`src/rtl/ps2_host_tx_if.sv`:
```
// Command/status bundle between a command source and the PS/2 host transmitter.
interface ps2_host_tx_if;
    logic       tx_valid;
    logic [7:0] tx_data;
    logic       tx_ready;
    logic       busy;
    logic       rx_inhibit;
    logic       done;
    logic       ack_ok;
    logic       err_timeout;

    modport master (
        output tx_valid,
        output tx_data,
        input  tx_ready,
        input  busy,
        input  rx_inhibit,
        input  done,
        input  ack_ok,
        input  err_timeout
    );

    modport slave (
        input  tx_valid,
        input  tx_data,
        output tx_ready,
        output busy,
        output rx_inhibit,
        output done,
        output ack_ok,
        output err_timeout
    );
endinterface

```
`src/rtl/ps2_host_tx.sv`:
```
// PS/2 host-to-device transmitter: request-to-send, start, 8 data bits LSB first,
// odd parity, stop, then samples the device ACK. Pads are open-drain, so the
// outputs are pull-low enables; 0 always means "release the line".
module ps2_host_tx #(
    parameter int INHIBIT_CYCLES = 5000,
    parameter int TIMEOUT_CYCLES = 750000
) (
    input  logic         clk,
    input  logic         clrn,
    ps2_host_tx_if.slave bus,
    input  logic         i_ps2_clk,
    input  logic         i_ps2_data,
    output logic         o_ps2_clk_oe,
    output logic         o_ps2_data_oe
);
    localparam int INH_W = $clog2(INHIBIT_CYCLES + 1);
    localparam int TO_W  = $clog2(TIMEOUT_CYCLES + 1);
    localparam logic [INH_W-1:0] INH_START = INH_W'(INHIBIT_CYCLES - 2);
    localparam logic [INH_W-1:0] INH_LAST  = INH_W'(INHIBIT_CYCLES - 1);
    localparam logic [TO_W-1:0]  TO_LIMIT  = TO_W'(TIMEOUT_CYCLES - 1);

    typedef enum logic [2:0] {
        IDLE,
        INHIBIT,
        RELEASE,
        SEND,
        ACK,
        WAIT_IDLE
    } state_t;

    state_t           r_state;
    logic [1:0]       r_clkSync;
    logic [1:0]       r_dataSync;
    logic             r_clkPrev;
    logic [7:0]       r_data;
    logic             r_parity;
    logic [3:0]       r_bitCnt;
    logic [INH_W-1:0] r_inhCnt;
    logic [TO_W-1:0]  r_toCnt;
    logic             r_clkOe;
    logic             r_dataOe;
    logic             r_ready;
    logic             r_busy;
    logic             r_done;
    logic             r_ackOk;
    logic             r_errTo;
    logic             r_ackNext;

    logic w_fall;
    logic w_clkHigh;
    logic w_dataHigh;
    logic w_accept;
    logic w_timedOut;

    assign w_clkHigh  = r_clkSync[1];
    assign w_dataHigh = r_dataSync[1];
    assign w_fall     = r_clkPrev & ~r_clkSync[1];
    assign w_accept   = bus.tx_valid & r_ready;
    assign w_timedOut = (r_toCnt == TO_LIMIT);

    // Two-flop synchronisers on both pads plus a delayed clock sample for edge detection.
    always_ff @(posedge clk or negedge clrn) begin
        if (!clrn) begin
            r_clkSync  <= 2'b11;
            r_dataSync <= 2'b11;
            r_clkPrev  <= 1'b1;
        end else begin
            r_clkSync  <= {r_clkSync[0], i_ps2_clk};
            r_dataSync <= {r_dataSync[0], i_ps2_data};
            r_clkPrev  <= r_clkSync[1];
        end
    end

    // Frame sequencer; every output is a register so the pads never glitch.
    always_ff @(posedge clk or negedge clrn) begin
        if (!clrn) begin
            r_state   <= IDLE;
            r_data    <= 8'h00;
            r_parity  <= 1'b0;
            r_bitCnt  <= 4'd0;
            r_inhCnt  <= '0;
            r_toCnt   <= '0;
            r_clkOe   <= 1'b0;
            r_dataOe  <= 1'b0;
            r_ready   <= 1'b1;
            r_busy    <= 1'b0;
            r_done    <= 1'b0;
            r_ackOk   <= 1'b0;
            r_errTo   <= 1'b0;
            r_ackNext <= 1'b0;
        end else begin
            r_done  <= 1'b0;
            r_errTo <= 1'b0;
            case (r_state)
                IDLE: begin
                    r_ready  <= 1'b1;
                    r_clkOe  <= 1'b0;
                    r_dataOe <= 1'b0;
                    if (w_accept) begin
                        r_data   <= bus.tx_data;
                        r_parity <= ~^bus.tx_data;
                        r_bitCnt <= 4'd0;
                        r_inhCnt <= '0;
                        r_toCnt  <= '0;
                        r_ackOk  <= 1'b0;
                        r_ready  <= 1'b0;
                        r_busy   <= 1'b1;
                        r_clkOe  <= 1'b1;
                        r_state  <= INHIBIT;
                    end
                end
                INHIBIT: begin
                    r_inhCnt <= r_inhCnt + INH_W'(1);
                    if (r_inhCnt == INH_START) begin
                        r_dataOe <= 1'b1;
                    end
                    if (r_inhCnt == INH_LAST) begin
                        r_clkOe <= 1'b0;
                        r_state <= RELEASE;
                    end
                end
                default: begin
                    r_toCnt <= r_toCnt + TO_W'(1);
                    if (w_timedOut) begin
                        r_clkOe  <= 1'b0;
                        r_dataOe <= 1'b0;
                        r_done   <= 1'b1;
                        r_errTo  <= 1'b1;
                        r_ackOk  <= 1'b0;
                        r_busy   <= 1'b0;
                        r_state  <= IDLE;
                    end else begin
                        case (r_state)
                            RELEASE: begin
                                if (w_fall) begin
                                    r_dataOe <= ~r_data[0];
                                    r_bitCnt <= 4'd1;
                                    r_state  <= SEND;
                                end
                            end
                            SEND: begin
                                if (w_fall) begin
                                    if (r_bitCnt < 4'd8) begin
                                        r_dataOe <= ~r_data[r_bitCnt[2:0]];
                                        r_bitCnt <= r_bitCnt + 4'd1;
                                    end else if (r_bitCnt == 4'd8) begin
                                        r_dataOe <= ~r_parity;
                                        r_bitCnt <= 4'd9;
                                    end else begin
                                        r_dataOe <= 1'b0;
                                        r_state  <= ACK;
                                    end
                                end
                            end
                            ACK: begin
                                if (w_fall) begin
                                    r_ackNext <= ~r_dataSync[1];
                                    r_state   <= WAIT_IDLE;
                                end
                            end
                            WAIT_IDLE: begin
                                if (w_clkHigh && w_dataHigh) begin
                                    r_done  <= 1'b1;
                                    r_ackOk <= r_ackNext;
                                    r_busy  <= 1'b0;
                                    r_state <= IDLE;
                                end
                            end
                            default: begin
                                r_state <= IDLE;
                            end
                        endcase
                    end
                end
            endcase
        end
    end

    assign bus.tx_ready    = r_ready;
    assign bus.busy        = r_busy;
    assign bus.rx_inhibit  = r_busy;
    assign bus.done        = r_done;
    assign bus.ack_ok      = r_ackOk;
    assign bus.err_timeout = r_errTo;
    assign o_ps2_clk_oe    = r_clkOe;
    assign o_ps2_data_oe   = r_dataOe;
endmodule

```
`src/flat_wrapper.sv`:
```
// flat-port wrapper written by rule: the top's interface ports become plain ports
module ps2_host_tx_flat 
#(
    parameter int INHIBIT_CYCLES = 5000,
    parameter int TIMEOUT_CYCLES = 750000
)
  (clk, clrn, i_ps2_clk, i_ps2_data, o_ps2_clk_oe, o_ps2_data_oe, bus_tx_valid, bus_tx_data, bus_tx_ready, bus_busy, bus_rx_inhibit, bus_done, bus_ack_ok, bus_err_timeout);
  ps2_host_tx_if bus_i ();
  input  logic clk;
  input  logic clrn;
  input  logic i_ps2_clk;
  input  logic i_ps2_data;
  output logic o_ps2_clk_oe;
  output logic o_ps2_data_oe;
  input wire logic [$bits(bus_i.tx_valid)-1:0] bus_tx_valid;
  input wire logic [$bits(bus_i.tx_data)-1:0] bus_tx_data;
  output wire logic [$bits(bus_i.tx_ready)-1:0] bus_tx_ready;
  output wire logic [$bits(bus_i.busy)-1:0] bus_busy;
  output wire logic [$bits(bus_i.rx_inhibit)-1:0] bus_rx_inhibit;
  output wire logic [$bits(bus_i.done)-1:0] bus_done;
  output wire logic [$bits(bus_i.ack_ok)-1:0] bus_ack_ok;
  output wire logic [$bits(bus_i.err_timeout)-1:0] bus_err_timeout;
  assign bus_i.tx_valid = bus_tx_valid;
  assign bus_i.tx_data = bus_tx_data;
  assign bus_tx_ready = bus_i.tx_ready;
  assign bus_busy = bus_i.busy;
  assign bus_rx_inhibit = bus_i.rx_inhibit;
  assign bus_done = bus_i.done;
  assign bus_ack_ok = bus_i.ack_ok;
  assign bus_err_timeout = bus_i.err_timeout;
  ps2_host_tx #(.INHIBIT_CYCLES(INHIBIT_CYCLES), .TIMEOUT_CYCLES(TIMEOUT_CYCLES)) u_core (.clk(clk), .clrn(clrn), .bus(bus_i), .i_ps2_clk(i_ps2_clk), .i_ps2_data(i_ps2_data), .o_ps2_clk_oe(o_ps2_clk_oe), .o_ps2_data_oe(o_ps2_data_oe));
endmodule
```
`config.mk`:
```
export PLATFORM = ihp-sg13g2
export DESIGN_NAME = ps2_host_tx_flat
export DESIGN_NICKNAME = d
export VERILOG_FILES = /design/src/rtl/ps2_host_tx_if.sv /design/src/rtl/ps2_host_tx.sv /design/src/flat_wrapper.sv
export SDC_FILE = /design/constraint.sdc
export NUM_CORES = 1
export LEC_CHECK = 0
export BUFFER_PORTS_ARGS = -buffer_cell sg13g2_buf_4
export CAP_MARGIN = 20
export CORE_MARGIN = 20
export CORE_UTILIZATION = 30
export CTS_CLUSTER_SIZE = 4
export DETAILED_ROUTE_END_ITERATION = 6
export PLACE_DENSITY = 0.45
export SLEW_MARGIN = 20
export SYNTH_ARGS = -nofsm -noshare
export SYNTH_HDL_FRONTEND = slang
export SYNTH_SLANG_ARGS = --single-unit
```
`constraint.sdc`:
```
create_clock -name clk -period 1.5 [get_ports clk]
set_clock_uncertainty 0.05 [all_clocks]
set_input_delay 0.15 -clock clk [delete_from_list [all_inputs] [get_ports clk]]
set_output_delay 0.15 -clock clk [all_outputs]
set_load 0.005 [all_outputs]
```
Word level (Yosys, flattened, before mapping)
Index checks and enable logic that the tools add are counted.
{"block": "totals", "in_bits": 13, "ff_bits": 62, "wordCells": 127, "output_inout_bits": 8}
{"block": "op_classes", "eq_ne": 22, "n_mux": 54, "addsub": 3, "bitwise": 10, "order_cmp": 2, "reduce_logical": 19}
{"cell": "20-bit one-hot mux with 2 select lines", "n": 1}
{"cell": "3-bit two-way mux", "n": 9}
{"cell": "13-bit == test, second input constant", "n": 2}
{"cell": "13-bit one-hot mux with 2 select lines", "n": 1}
{"cell": "1-bit two-way mux", "n": 25}
{"cell": "4-bit two-way mux", "n": 6}
{"cell": "20-bit by 1-bit adder with 20-bit output, second input constant", "n": 1}
{"cell": "20-bit == test, second input constant", "n": 1}
{"cell": "20-bit two-way mux", "n": 1}
{"cell": "5-bit by 3-bit inequality test with 1-bit output, second input constant", "n": 4}
{"cell": "4-bit one-hot mux with 2 select lines", "n": 2}
{"cell": "13-bit by 1-bit adder with 13-bit output, second input constant", "n": 1}
{"cell": "13-bit two-way mux", "n": 1}
{"cell": "3-bit one-hot mux with 4 select lines", "n": 1}
{"cell": "4-bit AND reduction", "n": 3}
{"cell": "3-bit nonzero test", "n": 4}
{"cell": "5-bit by 4-bit inequality test with 1-bit output, second input constant", "n": 2}
{"cell": "1-bit one-hot mux with 2 select lines", "n": 5}
{"cell": "1-bit inverter", "n": 8}
{"cell": "2-bit AND reduction", "n": 4}
{"cell": "8-bit AND reduction", "n": 1}
{"cell": "8-bit XNOR reduction", "n": 1}
{"cell": "7-bit AND reduction", "n": 1}
{"cell": "3-bit by 2-bit == test with 1-bit output, second input constant", "n": 2}
{"cell": "other kinds (18)", "n": 23}

Longest topological paths before layout
Gate-level depths: netlist of run 1.
{"block": "logic_depth", "depth_word": 8, "depth_mapped": 9, "ltp_nobuf": 6}

Least setup slack after synthesis of run 1
OpenSTA, ideal clock, no wires.
{"block": "synth_timing", "path_kind": "flip-flop to flip-flop", "start": "reg u_core.r_toCnt[1]", "end": "reg u_core.r_toCnt[19]", "path_slack_ns": 0.106, "n_path_buf": 0, "required_time_ns": 1.332, "arrival_time_ns": 1.226, "stages_incl_launch_ff": 7, "setup_time_ns": 0.118, "synth_period_minus_slack_ns": 1.394, "path_cell_list": "dfrbpq_1 and4_2 nand4_1 nor4_2 nand4_1 xnor2_1 and2_1"}
{"block": "synth_via", "elab_chain_cells": 2}
{"element": "start, declared", "line_no": "ps2_host_tx.sv:39", "text": "logic [TO_W-1:0] r_toCnt;"}
{"element": "start signal, assigned", "line_no": "ps2_host_tx.sv:123", "text": "r_toCnt <= r_toCnt + TO_W'(1);"}
{"element": "20-bit by 1-bit adder with 20-bit output", "line_no": "ps2_host_tx.sv:123"}
{"element": "20-bit one-hot mux with 2 select lines", "line_no": "ps2_host_tx.sv:94", "text": "case (r_state)"}
No other way between the ends.
A chain may end at the register's enable or synchronous reset.

Worst setup path after layout of run 1
{"block": "layout_timing", "start": "reg u_core.r_toCnt[2]", "end": "reg u_core.r_toCnt[17]"}
Same word-level chain as after synthesis.

==> results of run 1 <==
registers in the layout (all words and copies together) (netlist names), 2 cells and up:
signal,count
u_core.r_bitCnt,4
u_core.r_dataSync,2
u_core.r_toCnt,20
u_core.r_state,3
u_core.r_data,8
u_core.r_clkSync,2
u_core.r_inhCnt,13
layout make-up:
cell class              instances  area share (%)
clock buffers                  17            5.79
repair buffers                 68            11.0
multi-input cells             246            36.9
inverters                      15            1.21
clock inverters                 2           0.161
flip-flops and latches         62            44.9
critical path: stages (launching register included):
cell      delay (ns)
dfrbpq_1        0.21
and4_2          0.23
nand4_1         0.15
nor4_2          0.18
buf_1           0.15
nand3_1         0.11
xor2_1          0.12
nor2_1          0.05
worst max path at each step:
stage,end,slack [ns],cells past startpoint,start
2_1_floorplan,u_core.r_toCnt[19]$_DFFE_PN0P_,0.11,6,u_core.r_toCnt[1]$_DFFE_PN0P_
3_3_place_gp,u_core.r_bitCnt[0]$_DFFE_PN0P_,0.14,6,u_core.r_toCnt[12]$_DFFE_PN0P_
3_5_place_dp,u_core.r_bitCnt[0]$_DFFE_PN0P_,0.11,6,u_core.r_toCnt[12]$_DFFE_PN0P_
4_1_cts,u_core.r_bitCnt[0]$_DFFE_PN0P_,0.11,6,u_core.r_toCnt[12]$_DFFE_PN0P_
5_1_grt,u_core.r_toCnt[18]$_DFFE_PN0P_,0.02,7,u_core.r_toCnt[2]$_DFFE_PN0P_
6_report,u_core.r_toCnt[17]$_DFFE_PN0P_,0.12,7,u_core.r_toCnt[2]$_DFFE_PN0P_
per-stage QoR:
| step | hold WS, ns | total power [mW] | setup WS [ns] |
|---|---|---|---|
| after global placement | 0.137 | 2.30 | 0.139 |
| after global routing | 0.147 | 3.69 | 0.0225 |
| after CTS | 0.130 | 3.61 | 0.106 |
| after floorplan | 0.134 | 2.24 | 0.106 |
| final | 0.144 | 3.57 | 0.122 |
| after detailed placement | 0.138 | 2.30 | 0.111 |
synthesized netlist by cell type, drive strengths merged:
library cell,n
a21o,4
a21oi,18
a221oi,2
a22oi,2
and2,9
and3,3
and4,3
buf,11
dfrbpq,62
inv,15
mux2,16
nand2,27
nand2b,11
nand3,20
nand3b,1
nand4,6
nor2,36
nor2b,5
nor3,14
nor4,8
o21ai,30
or2,5
or3,1
or4,1
xnor2,10
xor2,14
logic make-up after synthesis:
logic type	after synthesis	share of synthesized area, %
AOI/OAI and AO/OA	56	9.40
and+or+nand+nor	150	23.2
muxes	16	5.08
buffers and inverters	26	3.02
xor gates and xnor gates	24	6.10
DFF	62	53.2
routing by layer:
layer	track usage, %	part of all wire, %	vias to the layer above	wire length, um
Metal5	0	0	-	0
Metal4	0	0.46	0	46
Metal3	7.87	47	16	4720
Metal2	10.9	53	1163	5320
Metal1	-	-	1358	-
what timing repair did:
| item | CTS | global route |
|---|---|---|
| setup buffers | 0 | 0 |
| endpoints found under the setup margin | 0 | 3 |
| hold buffers | 11 | 0 |
| resized for setup | 0 | 1 |
| hold endpoints to repair | 11 | 0 |
where the power goes:
group / switching (mW) / internal [mW]
Combinational: 0.0461 / 0.0602
Sequential: 0.00849 / 2.18
Clock: 0.470 / 0.805
==> metrics.json, run 1 <==
{
  "cts.root.buffer_cell": "buf_4",
  "floorplan.tapcells": 0,
  "vias_in_the_first_global_route": 2656,
  "io-pin-count": 21,
  "holdCritPathClass": "reg2reg",
  "die_area_sq_um": 31700,
  "first_drt_iteration_drcs": 82,
  "layout.cells.non_filler": 410,
  "grt_first_pass_wirelength_um": 16400,
  "clock-sinks": 62,
  "run_status": "finished with violations",
  "hold-path-endpoint": "u_core.r_clkSync[1]$_DFF_PN1_",
  "chipHeight_um": 178,
  "max_clock_freq_mhz": 726,
  "grt_antenna_before_repair": 0,
  "syn_nets": 347,
  "r2r.worst_path.cells": 7,
  "timing_worst_setup_path_type": "reg2reg",
  "slew_violations": 0,
  "rows": 35,
  "dp_hpwl_um": 7620,
  "total_congestion_overflow_after_global_routing": 0,
  "mappedNetlistArea_sq_um": 5710,
  "netlist-cell-type-count": 30,
  "post_route_cell_area_sq_um": 6770,
  "tritoncts.num_buffers": 17,
  "synth_warnings": 1,
  "ff2ff_setup_slack_ns": 0.12,
  "timing.critical_path.fanout_max": 5,
  "cell_count_after_placement": 380,
  "power_density_nw_per_um2": 527,
  "worst_setup_hold_path_clk_slew_ns": 0.03,
  "die_width_um": 178,
  "min_delay_path_depth": 0,
  "postSynthAreaPerCell_sq_um": 17.1,
  "timing.rr.end": "u_core.r_toCnt[17]$_DFFE_PN0P_",
  "gpl.final_weighted_congestion": 0.473,
  "synth_seq_cells": 62,
  "fin_util_pct": 37.1,
  "post-synth-top-area-fraction_pct": 53.2,
  "r2r_start": "u_core.r_toCnt[2]$_DFFE_PN0P_",
  "maximum_clock_insertion_buffer_count": 2,
  "io_buffer_count": 20,
  "route.vias.total": 2537,
  "worst-endpoint-required_ns": 1.66,
  "final_common_cell": "dfrbpq_1",
  "synthToLayoutAreaGrowth_pct": 18.6,
  "ctsHtreeMaxLevel": 4,
  "crit_path_start_kind": "flop",
  "worstHoldStart": "u_core.r_clkSync[0]$_DFF_PN1_",
  "synthTopCellsByArea": "dfrbpq_1 (53%), mux2_1 (5.1%), o21ai_1 (4.8%)",
  "timing.final.hold_violations": 0,
  "antennaDiodeCount": 0,
  "remaining_drc_errors": 0,
  "synth_area_leader_cell": "dfrbpq_1",
  "period_needed_ns": 1.38,
  "drt-vias-per-instance": 6.19,
  "unrepaired_setup_endpoints_after_global_routing": "false",
  "p_leak_nw": 750,
  "finalCritPeriodShare_pct": 91.9,
  "timing.setup.tns_ns": 0,
  "endpoint_kind": "flop",
  "drtAntennaViolNets": 0,
  "worst_slew_margin_rel_pct": 85.9,
  "max-cap-violations": 0,
  "detail_route.wl_per_cell_um": 24.6,
  "multi_input_area_sq_um": 2500,
  "violations": "fanout limit",
  "worst_skew_pair.late_latency_ns": 0.33,
  "floorplan_core_area_sq_um": 18200,
  "most-common-layout-cells": "dfrbpq_1 (62), nor2_1 (36), buf_1 (32)",
  "initial_core_util_pct": 31.3,
  "final_nets": 423,
  "fanout_violations": 1,
  "postSynthCellCount": 334,
  "dpl_cell_area_sq_um": 6190,
  "drt_pass_1_iters": 4,
  "n_fill_cell": 1180,
  "critical_path_arrival_ns": 1.53,
  "ir_worst_vdd_mv": 4.89,
  "setup_viol": 0,
  "final_layout_size_suffix_gt1_share_pct": 11.0,
  "worst_slew_pin_slew_ns": 0.354,
  "grt_max_degree": 17,
  "synth.yosys.seq_area_share_pct": 53.2,
  "seq_area_sq_um": 3040,
  "cts_tree": "built",
  "grt_usage_pct": 4.61,
  "routed_wirelength_um": 10100
}
No activity file was read; power rests on OpenSTA's default activity.
==> run 2, diff against run 1 <==
--- a/config.mk
+++ b/config.mk
@@ -12,6 +12,7 @@
 export CTS_CLUSTER_SIZE = 4
 export DETAILED_ROUTE_END_ITERATION = 6
 export PLACE_DENSITY = 0.45
+export REMOVE_ABC_BUFFERS = 1
 export SLEW_MARGIN = 20
 export SYNTH_ARGS = -nofsm -noshare
 export SYNTH_HDL_FRONTEND = slang
==> run 2 against run 1 <==
The flow still finishes with violations (fanout limit). Final area is 0.24% higher. Combinational power is essentially flat. Total power decreased by 0.39%. Fmax rose by 1.0%. Sequential share of layout area down 0.11 points. Critical path type unchanged.
==> metrics.json, run 2 (synthesis results as in run 1) <==
{
  "run_status": "finished with violations",
  "violations": "fanout limit",
  "timing.final.hold_violations": {"value": 0, "change": "unchanged"},
  "routed_wirelength": {"value": 10100, "unit": "um", "change": "about the same"},
  "clock-sinks": {"value": 62, "change": "unchanged"},
  "p_clk_share": {"value": 35.5, "unit": "%", "change": "-0.2 points"},
  "worst_slew_pin_slew": {"value": 0.405, "unit": "ns", "change": "+0.0514 ns"},
  "critical_path_arrival": {"value": 1.52, "unit": "ns", "change": "about the same"},
  "ctsHtreeMaxLevel": {"value": 4, "change": "unchanged"},
  "drt-vias-per-instance": {"value": 6.06, "change": "-2.0%"},
  "worstHoldStart": "bus_tx_valid",
  "setup_viol": {"value": 0, "change": "unchanged"},
  "first_drt_iteration_drcs": {"value": 99, "change": "+21%"},
  "finalCritPeriodShare": {"value": 90.9, "unit": "%", "change": "-0.95 points"},
  "die_area": {"value": 31700, "unit": "sq um", "change": "unchanged"},
  "grt_max_degree": {"value": 17, "change": "unchanged"},
  "grt_usage": {"value": 4.63, "unit": "%", "change": "+0.019 points"},
  "worst_setup_hold_path_clk_slew": {"value": 0.03, "unit": "ns", "change": "about the same"},
  "vias_in_the_first_global_route": {"value": 2726, "change": "+2.6%"},
  "layout_setup_ws": {"value": 0.136, "unit": "ns", "change": "+0.0142 ns"},
  "cp_slowest_cell": "dfrbpq_1",
  "worst_setup_slack_after_placement": {"value": 0.0850, "unit": "ns", "change": "-0.0263 ns"},
  "final_layout_size_suffix_gt1_share": {"value": 11.0, "unit": "%", "change": "+0.027 points"},
  "timing.critical_path.cells": "nor4_1 > and4_1 > and3_2 > a21oi_1 > nand2_1 > mux2_1",
  "remaining_drc_errors": {"value": 0, "change": "unchanged"},
  "die_width": {"value": 178, "unit": "um", "change": "unchanged"},
  "regMostFlops": "u_core.r_toCnt",
  "endpoint_kind": "flop",
  "timing.setup.tns": {"value": 0, "unit": "ns", "change": "unchanged"},
  "r2r_start": "u_core.r_toCnt[4]$_DFFE_PN0P_",
  "timing.critical_path.fanout_max": {"value": 7, "change": "+2"},
  "fin_util": {"value": 37.2, "unit": "%", "change": "+0.090 points"},
  "max-cap-violations": {"value": 0, "change": "unchanged"},
  "power_frac_comb": {"value": 2.9, "unit": "%", "change": "about the same"},
  "tritoncts.num_buffers": {"value": 17, "change": "unchanged"},
  "min_delay_path_depth": {"value": 5, "change": "+5"},
  "io_buffer_count": {"value": 20, "change": "unchanged"},
  "worst_slew_margin_rel": {"value": 83.8, "unit": "%", "change": "-2.0 points"},
  "detail_route.wl_per_cell": {"value": 24.7, "unit": "um", "change": "+0.27%"},
  "dp_hpwl": {"value": 7630, "unit": "um", "change": "+0.14%"},
  "chipHeight": {"value": 178, "unit": "um", "change": "unchanged"},
  "maximum_clock_insertion_buffer_count": {"value": 2, "change": "unchanged"},
  "unrepaired_setup_endpoints_after_global_routing": "false",
  "cts.root.buffer_cell": "buf_4",
  "worst-endpoint-required": {"value": 1.66, "unit": "ns", "change": "about the same"},
  "gpl.final_weighted_congestion": {"value": 0.480, "change": "+1.4%"},
  "cpPeakStageDelay": {"value": 0.22, "unit": "ns", "change": "about the same"},
  "worst_skew_pair.late_latency": {"value": 0.33, "unit": "ns", "change": "about the same"},
  "holdCritPathClass": "in2reg",
  "worstSetupStartpoint": "u_core.r_toCnt[4]$_DFFE_PN0P_",
  "grt_first_pass_wirelength": {"value": 16500, "unit": "um", "change": "+0.22%"},
  "grt_antenna_before_repair": {"value": 0, "change": "unchanged"},
  "cts_tree": "built",
  "period_needed": {"value": 1.36, "unit": "ns", "change": "-0.0142 ns"},
  "io-pin-count": {"value": 21, "change": "unchanged"},
  "largest_register_ffs": {"value": 20, "change": "unchanged"},
  "max_clock_freq": {"value": 733, "unit": "MHz", "change": "+1.0%"},
  "drtAntennaViolNets": {"value": 0, "change": "unchanged"},
  "power.sequential.fraction": {"value": 61.5, "unit": "%", "change": "+0.2 points"},
  "floorplan_core_area": {"value": 18200, "unit": "sq um", "change": "unchanged"},
  "synthToLayoutAreaGrowth_pct": 18.8,
  "hold-path-endpoint": "u_core.r_state[0]$_DFFE_PN0P_",
  "total_congestion_overflow_after_global_routing": {"value": 0, "change": "unchanged"},
  "timing_worst_setup_path_type": "reg2reg",
  "rows": {"value": 35, "change": "unchanged"},
  "hold_slack": {"value": 0.142, "unit": "ns", "change": "-0.00190 ns"},
  "crit_path_start_kind": "flop",
  "final_common_cell": "dfrbpq_1",
  "p_sw_share": {"value": 14.4, "unit": "%", "change": "-0.30 points"},
  "most-common-layout-cells": "dfrbpq_1 (62), nor2_1 (36), buf_1 (32)",
  "fanout_violations": {"value": 1, "change": "unchanged"},
  "largestRegisters": "u_core.r_toCnt x20, u_core.r_inhCnt x13, u_core.r_data x8",
  "floorplan.tapcells": {"value": 0, "change": "unchanged"},
  "ff2ff_setup_slack": {"value": 0.14, "unit": "ns", "change": "about the same"},
  "slew_violations": {"value": 0, "change": "unchanged"},
  "timing.rr.end": "u_core.r_bitCnt[0]$_DFFE_PN0P_",
  "initial_core_util": {"value": 31.3, "unit": "%", "change": "unchanged"},
  "r2r.worst_path.cells": {"value": 6, "change": "-1"},
  "total_power": {"value": 3.56, "unit": "mW", "change": "-0.39%"},
  "power_density": {"value": 524, "unit": "nW/um^2", "change": "-0.63%"},
  "antennaDiodeCount": {"value": 0, "change": "unchanged"},
  "ir_worst_vdd": {"value": 3.99, "unit": "mV", "change": "-18%"},
  "cell_internal_pwr": {"value": 3.04, "unit": "mW", "change": "about the same"},
  "p_leak": {"value": 752, "unit": "nW", "change": "+0.33%"},
  "route.vias.total": {"value": 2479, "change": "-2.3%"},
  "total_switching_power": {"value": 0.512, "unit": "mW", "change": "-2.4%"},
  "drt_pass_1_iters": {"value": 4, "change": "unchanged"},
  "final_nets": {"value": 422, "change": "-0.24%"}
}
==> run 2: timing repair <==
| item | CTS | global route |
|---|---|---|
| endpoints found under the hold margin | 14 | 0 |
| setup buffers | 0 | 0 |
| hold buffers | 11 | 0 |
| gates resized for setup | 0 | 2 |
| setup endpoints to repair | 0 | 9 |
==> run 2: critical path, delay by kind of cell, from the launching register on <==
kind            cells  cell delay, ns
mux                 1            0.16
compound gates      1            0.17
simple gates        4            0.64
flops               1            0.22
==> run 2: power groups by stage <==
stage                     sequential (mW)  clock [mW]  combinational, mW
final                                2.19        1.26              0.104
after global routing                 2.19        1.37              0.115
after CTS                            2.19        1.30              0.107
after detailed placement             2.21           0             0.0890
after global placement               2.21           0             0.0883
after floorplan                      2.20           0             0.0311
==> run 2: metal layers <==
layer / global-route usage, % / part of all wire (%) / up-vias / routed length [um]
Metal4: 0 / 1.1 / 0 / 115
Metal3: 7.67 / 46 / 25 / 4590
Metal5: 0 / 0 / - / 0
Metal2: 11.2 / 53 / 1100 / 5380
Metal1: - / - / 1354 / -
==> run 2: layout make-up <==
cell class	instances	area (sq um)
Clock buffer	17	392
Clock inverter	2	10.9
Fill cell	1160	11400
Inverter	15	81.6
Multi-Input combinational cell	246	2510
Sequential cell	62	3040
Timing Repair Buffer	67	753
==> run 2: worst max-delay path by stage <==
stage / to / slack [ns] / cells past startpoint
4_1_cts: u_core.r_bitCnt[0]$_DFFE_PN0P_ / 0.06 / 6
3_3_place_gp: u_core.r_bitCnt[0]$_DFFE_PN0P_ / 0.12 / 6
6_report: u_core.r_bitCnt[0]$_DFFE_PN0P_ / 0.14 / 6
5_1_grt: u_core.r_bitCnt[0]$_DFFE_PN0P_ / 0.02 / 6
3_5_place_dp: u_core.r_bitCnt[0]$_DFFE_PN0P_ / 0.08 / 6
2_1_floorplan: u_core.r_inhCnt[10]$_DFFE_PN0P_ / -0.62 / 6
==> run 2: per-stage QoR <==
step	area [sq um]	cells
after floorplan	5620	323
after global placement	6190	379
after detailed placement	6190	379
after CTS	6770	409
after global routing	6790	409
final	6790	409
==> run 3, diff against run 2 <==
--- a/config.mk
+++ b/config.mk
@@ -5,12 +5,14 @@
 export SDC_FILE = /design/constraint.sdc
 export NUM_CORES = 1
 export LEC_CHECK = 0
+export ABC_AREA = 1
 export BUFFER_PORTS_ARGS = -buffer_cell sg13g2_buf_4
 export CAP_MARGIN = 20
 export CORE_MARGIN = 20
 export CORE_UTILIZATION = 30
 export CTS_CLUSTER_SIZE = 4
 export DETAILED_ROUTE_END_ITERATION = 6
+export GPL_ROUTABILITY_DRIVEN = 0
 export PLACE_DENSITY = 0.45
 export REMOVE_ABC_BUFFERS = 1
 export SLEW_MARGIN = 20
==> run 3 against run 2 <==
The run still ends with fanout limit unresolved. Core utilization is 1.4 points higher. Fmax is 1.4% lower. Largest cell class unchanged. Non-clock buffer count increased by 2. Highest routed layer is now Metal5. Combinational power rose to 14 times the previous value. Sequential power increased by 47%. Total power rose by 94%. Global-route usage is 0.33 points higher. Synthesized cell count increased by 20%. Sequential share of layout area decreased by 3.4 points. Sequential cell count unchanged. Critical path type unchanged. Wire length grew 6.9%. Via count up 13%.
==> metrics.json, run 3 <==
{
  "synth.yosys.seq_area_share": {"value": 51.7, "unit": "%", "change": "-1.5 points"},
  "holdCritPathClass": "in2reg",
  "postSynthCellCount": {"value": 400, "change": "+20%"},
  "cts.root.buffer_cell": "buf_8",
  "cpPeakStageDelay": {"value": 0.20, "unit": "ns", "change": "-0.02 ns"},
  "worst_skew_pair.late_latency": {"value": 0.30, "unit": "ns", "change": "-0.03 ns"},
  "floorplan.tapcells": {"value": 0, "change": "unchanged"},
  "most-common-layout-cells": "inv_1 (72), dfrbpq_1 (61), nand2_1 (48)",
  "worstSetupStartpoint": "u_core.r_toCnt[0]$_DFFE_PN0P_",
  "remaining_drc_errors": {"value": 0, "change": "unchanged"},
  "die_width": {"value": 180, "unit": "um", "change": "+1.1%"},
  "finalCritPeriodShare": {"value": 92.2, "unit": "%", "change": "+1.3 points"},
  "grt.busiest_layer": "Metal2",
  "max-cap-violations": {"value": 0, "change": "unchanged"},
  "r2r_start": "u_core.r_toCnt[0]$_DFFE_PN0P_",
  "critical_path_arrival": {"value": 1.50, "unit": "ns", "change": "-0.02 ns"},
  "groute.layer.metal3.usage": {"value": 8.74, "unit": "%", "change": "+1.1 points"},
  "mappedNetlistArea": {"value": 5870, "unit": "sq um", "change": "+2.8%"},
  "hold_slack": {"value": 0.0321, "unit": "ns", "change": "-0.110 ns"},
  "largest_register_ffs": {"value": 20, "change": "unchanged"},
  "grt_first_pass_wirelength": {"value": 18000, "unit": "um", "change": "+9.4%"},
  "ctsHtreeMaxLevel": {"value": 4, "change": "unchanged"},
  "routed_wirelength": {"value": 10800, "unit": "um", "change": "+6.9%"},
  "vias_in_the_first_global_route": {"value": 2997, "change": "+9.9%"},
  "worst_setup_slack_after_placement": {"value": 0.0627, "unit": "ns", "change": "-0.0222 ns"},
  "worst_slew_pin_slew": {"value": 0.263, "unit": "ns", "change": "-0.142 ns"},
  "most_numerous_cell_in_the_yosys_netlist": "inv_1",
  "period_needed": {"value": 1.38, "unit": "ns", "change": "+0.0194 ns"},
  "grt_usage": {"value": 4.96, "unit": "%", "change": "+0.33 points"},
  "io-pin-count": {"value": 21, "change": "unchanged"},
  "synthToLayoutAreaGrowth_pct": 25.2,
  "regMostFlops": "u_core.r_toCnt",
  "final_layout_size_suffix_gt1_share": {"value": 12.9, "unit": "%", "change": "+1.9 points"},
  "post-synth-top-area-fraction": {"value": 51.7, "unit": "%", "change": "-1.5 points"},
  "metal4_track_demand_over_resource": {"value": 0, "unit": "%", "change": "unchanged"},
  "maximum_clock_insertion_buffer_count": {"value": 2, "change": "unchanged"},
  "fin_util": {"value": 38.7, "unit": "%", "change": "+1.4 points"},
  "power_density": {"value": 938, "unit": "nW/um^2", "change": "+79%"},
  "grt_antenna_before_repair": {"value": 0, "change": "unchanged"},
  "antennaDiodeCount": {"value": 0, "change": "unchanged"},
  "run_status": "finished with violations",
  "slew_violations": {"value": 0, "change": "unchanged"},
  "worstHoldStart": "bus_tx_data[1]",
  "synth_seq_cells": {"value": 62, "change": "unchanged"},
  "worst_slew_margin_rel": {"value": 89.5, "unit": "%", "change": "+5.7 points"},
  "drt-vias-per-instance": {"value": 5.80, "change": "-4.3%"},
  "fanout_violations": {"value": 1, "change": "unchanged"},
  "route.vias.total": {"value": 2789, "change": "+13%"},
  "cts_tree": "built",
  "synth_flop_cell": "dfrbpq_1",
  "ir_worst_vdd": {"value": 15.2, "unit": "mV", "change": "+280%"},
  "synth_area_leader_cell": "dfrbpq_1",
  "floorplan_core_area": {"value": 19000, "unit": "sq um", "change": "+4.3%"},
  "drt_pass_1_iters": {"value": 4, "change": "unchanged"},
  "cp_slowest_cell": "dfrbpq_1",
  "io_buffer_count": {"value": 20, "change": "unchanged"},
  "crit_path_start_kind": "flop",
  "synthTopCellsByArea": "dfrbpq_1 (52%), inv_1 (6.5%), o21ai_1 (6.5%)",
  "synth_common_cells": "inv_1 (70), dfrbpq_1 (62), nand2_1 (49), o21ai_1 (42), nor2_1 (35)",
  "chipHeight": {"value": 180, "unit": "um", "change": "+1.1%"},
  "synth_warnings": {"value": 1, "change": "unchanged"},
  "worst_setup_hold_path_clk_slew": {"value": 0.03, "unit": "ns", "change": "about the same"},
  "grt_max_degree": {"value": 17, "change": "unchanged"},
  "detail_route.wl_per_cell": {"value": 22.4, "unit": "um", "change": "-9.1%"},
  "setup_viol": {"value": 0, "change": "unchanged"},
  "timing.final.hold_violations": {"value": 0, "change": "unchanged"},
  "final_common_cell": "inv_1",
  "dp_hpwl": {"value": 8310, "unit": "um", "change": "+8.9%"},
  "postSynthAreaPerCell": {"value": 14.7, "unit": "sq um", "change": "-14%"},
  "max_clock_freq": {"value": 723, "unit": "MHz", "change": "-1.4%"},
  "r2r.worst_path.cells": {"value": 10, "change": "+4"},
  "layout_setup_ws": {"value": 0.117, "unit": "ns", "change": "-0.0194 ns"},
  "clock-sinks": {"value": 62, "change": "unchanged"},
  "die_area": {"value": 32400, "unit": "sq um", "change": "+2.2%"},
  "timing.critical_path.cells": "nand2_2 > nor3_2 > buf_1 > nand3_1 > nor2_2 > nand2_2 > nor2_2 > nand2_2 > nor2_2 > nor3_2",
  "total_congestion_overflow_after_global_routing": {"value": 0, "change": "unchanged"},
  "p_leak": {"value": 771, "unit": "nW", "change": "+2.5%"},
  "tritoncts.num_buffers": {"value": 17, "change": "unchanged"},
  "first_drt_iteration_drcs": {"value": 85, "change": "-14%"},
  "dpl_cell_area": {"value": 6320, "unit": "sq um", "change": "+2.0%"},
  "violations": "fanout limit",
  "endpoint_kind": "flop",
  "worst-endpoint-required": {"value": 1.62, "unit": "ns", "change": "-0.04 ns"},
  "post_route_cell_area": {"value": 7350, "unit": "sq um", "change": "+8.3%"},
  "drtAntennaViolNets": {"value": 0, "change": "unchanged"},
  "timing.critical_path.fanout_max": {"value": 6, "change": "-1"},
  "timing_worst_setup_path_type": "reg2reg",
  "initial_core_util": {"value": 30.9, "unit": "%", "change": "-0.44 points"},
  "final_nets": {"value": 494, "change": "+17%"},
  "min_delay_path_depth": {"value": 2, "change": "-3"},
  "rows": {"value": 36, "change": "+2.9%"},
  "largestRegisters": "u_core.r_toCnt x20, u_core.r_inhCnt x13, u_core.r_data x8",
  "netlist-cell-type-count": {"value": 27, "change": "-10%"},
  "grt_use_metal2": {"value": 11.4, "unit": "%", "change": "+0.13 points"}
}
## run 3: cell types whose count changed after synthesis, sizes merged, moves of 8 or more
| cell | change |
|---|---|
| xor2 | -13 |
| and2 | -9 |
| inv | +57 |
| o21ai | +12 |
| nand4 | +8 |
| nor3 | +8 |
| nand2b | -8 |
| mux2 | -11 |
| a21oi | +13 |
| nand2 | +29 |
## run 3: layout make-up
| type | instances | area [sq um] |
|---|---|---|
| Multi-Input combinational cell | 259 | 2390 |
| Timing Repair Buffer | 69 | 766 |
| Clock buffer | 17 | 749 |
| Inverter | 72 | 399 |
| Sequential cell | 62 | 3040 |
| Fill cell | 1198 | 11700 |
| Clock inverter | 2 | 10.9 |
## run 3: worst max-delay path, delay by kind of cell, from the launching register on
family	cells	cell delay, ns
buf+inv	1	0.12
flops	1	0.20
simple gates	9	0.88
## run 3: path summary, 6_finish.rpt
path / to / slack, ns
min in group asynchronous: u_core.r_toCnt[19]$_DFFE_PN0P_ / 0.37
worst max-delay path: u_core.r_toCnt[19]$_DFFE_PN0P_ / 0.12
worst min-delay path: u_core.r_data[1]$_DFFE_PN0P_ / 0.03
worst max register to register: u_core.r_toCnt[19]$_DFFE_PN0P_ / 0.12
worst min register to register: u_core.r_clkSync[1]$_DFF_PN1_ / 0.14
max in group asynchronous: u_core.r_inhCnt[12]$_DFFE_PN0P_ / 0.61
## run 3: through the flow
| stage | total power, mW | cells | TNS, ns |
|---|---|---|---|
| 2_1_floorplan | 4.14 | 393 | 0 |
| 3_3_place_gp | 4.69 | 439 | 0 |
| 3_5_place_dp | 4.68 | 439 | 0 |
| 4_1_cts | 6.93 | 468 | 0 |
| 5_1_grt | 7.29 | 481 | -0.00273 |
| 6_report | 6.89 | 481 | 0 |
## run 3: power breakdown
group / internal (mW) / switching, mW
registers: 2.98 / 0.246
logic: 0.577 / 0.894
clock network: 1.60 / 0.597
total: 5.16 / 1.74
## run 3: cell families (layout without fill, tap and decap cells)
group	after synthesis	after routing	share of synthesized area, %
AO/OA/AOI/OAI	77	77	12.1
XOR/XNOR	8	8	1.98
buffers and inverters	79	160	7.76
flip-flops	62	62	51.7
multiplexers	5	5	1.55
AND/OR/NAND/NOR	169	169	24.8
## run 3: timing repair
action	CTS	global route
endpoints found under the setup margin	0	11
setup buffers	0	13
resized for setup	0	3
hold endpoints to repair	10	0
hold buffers	10	0
## run 3: per-layer routing
layer   up-vias  wire length, um
Metal5        -               11
Metal3       19             5280
Metal2     1238             5350
Metal1     1530                -
Metal4        2              123
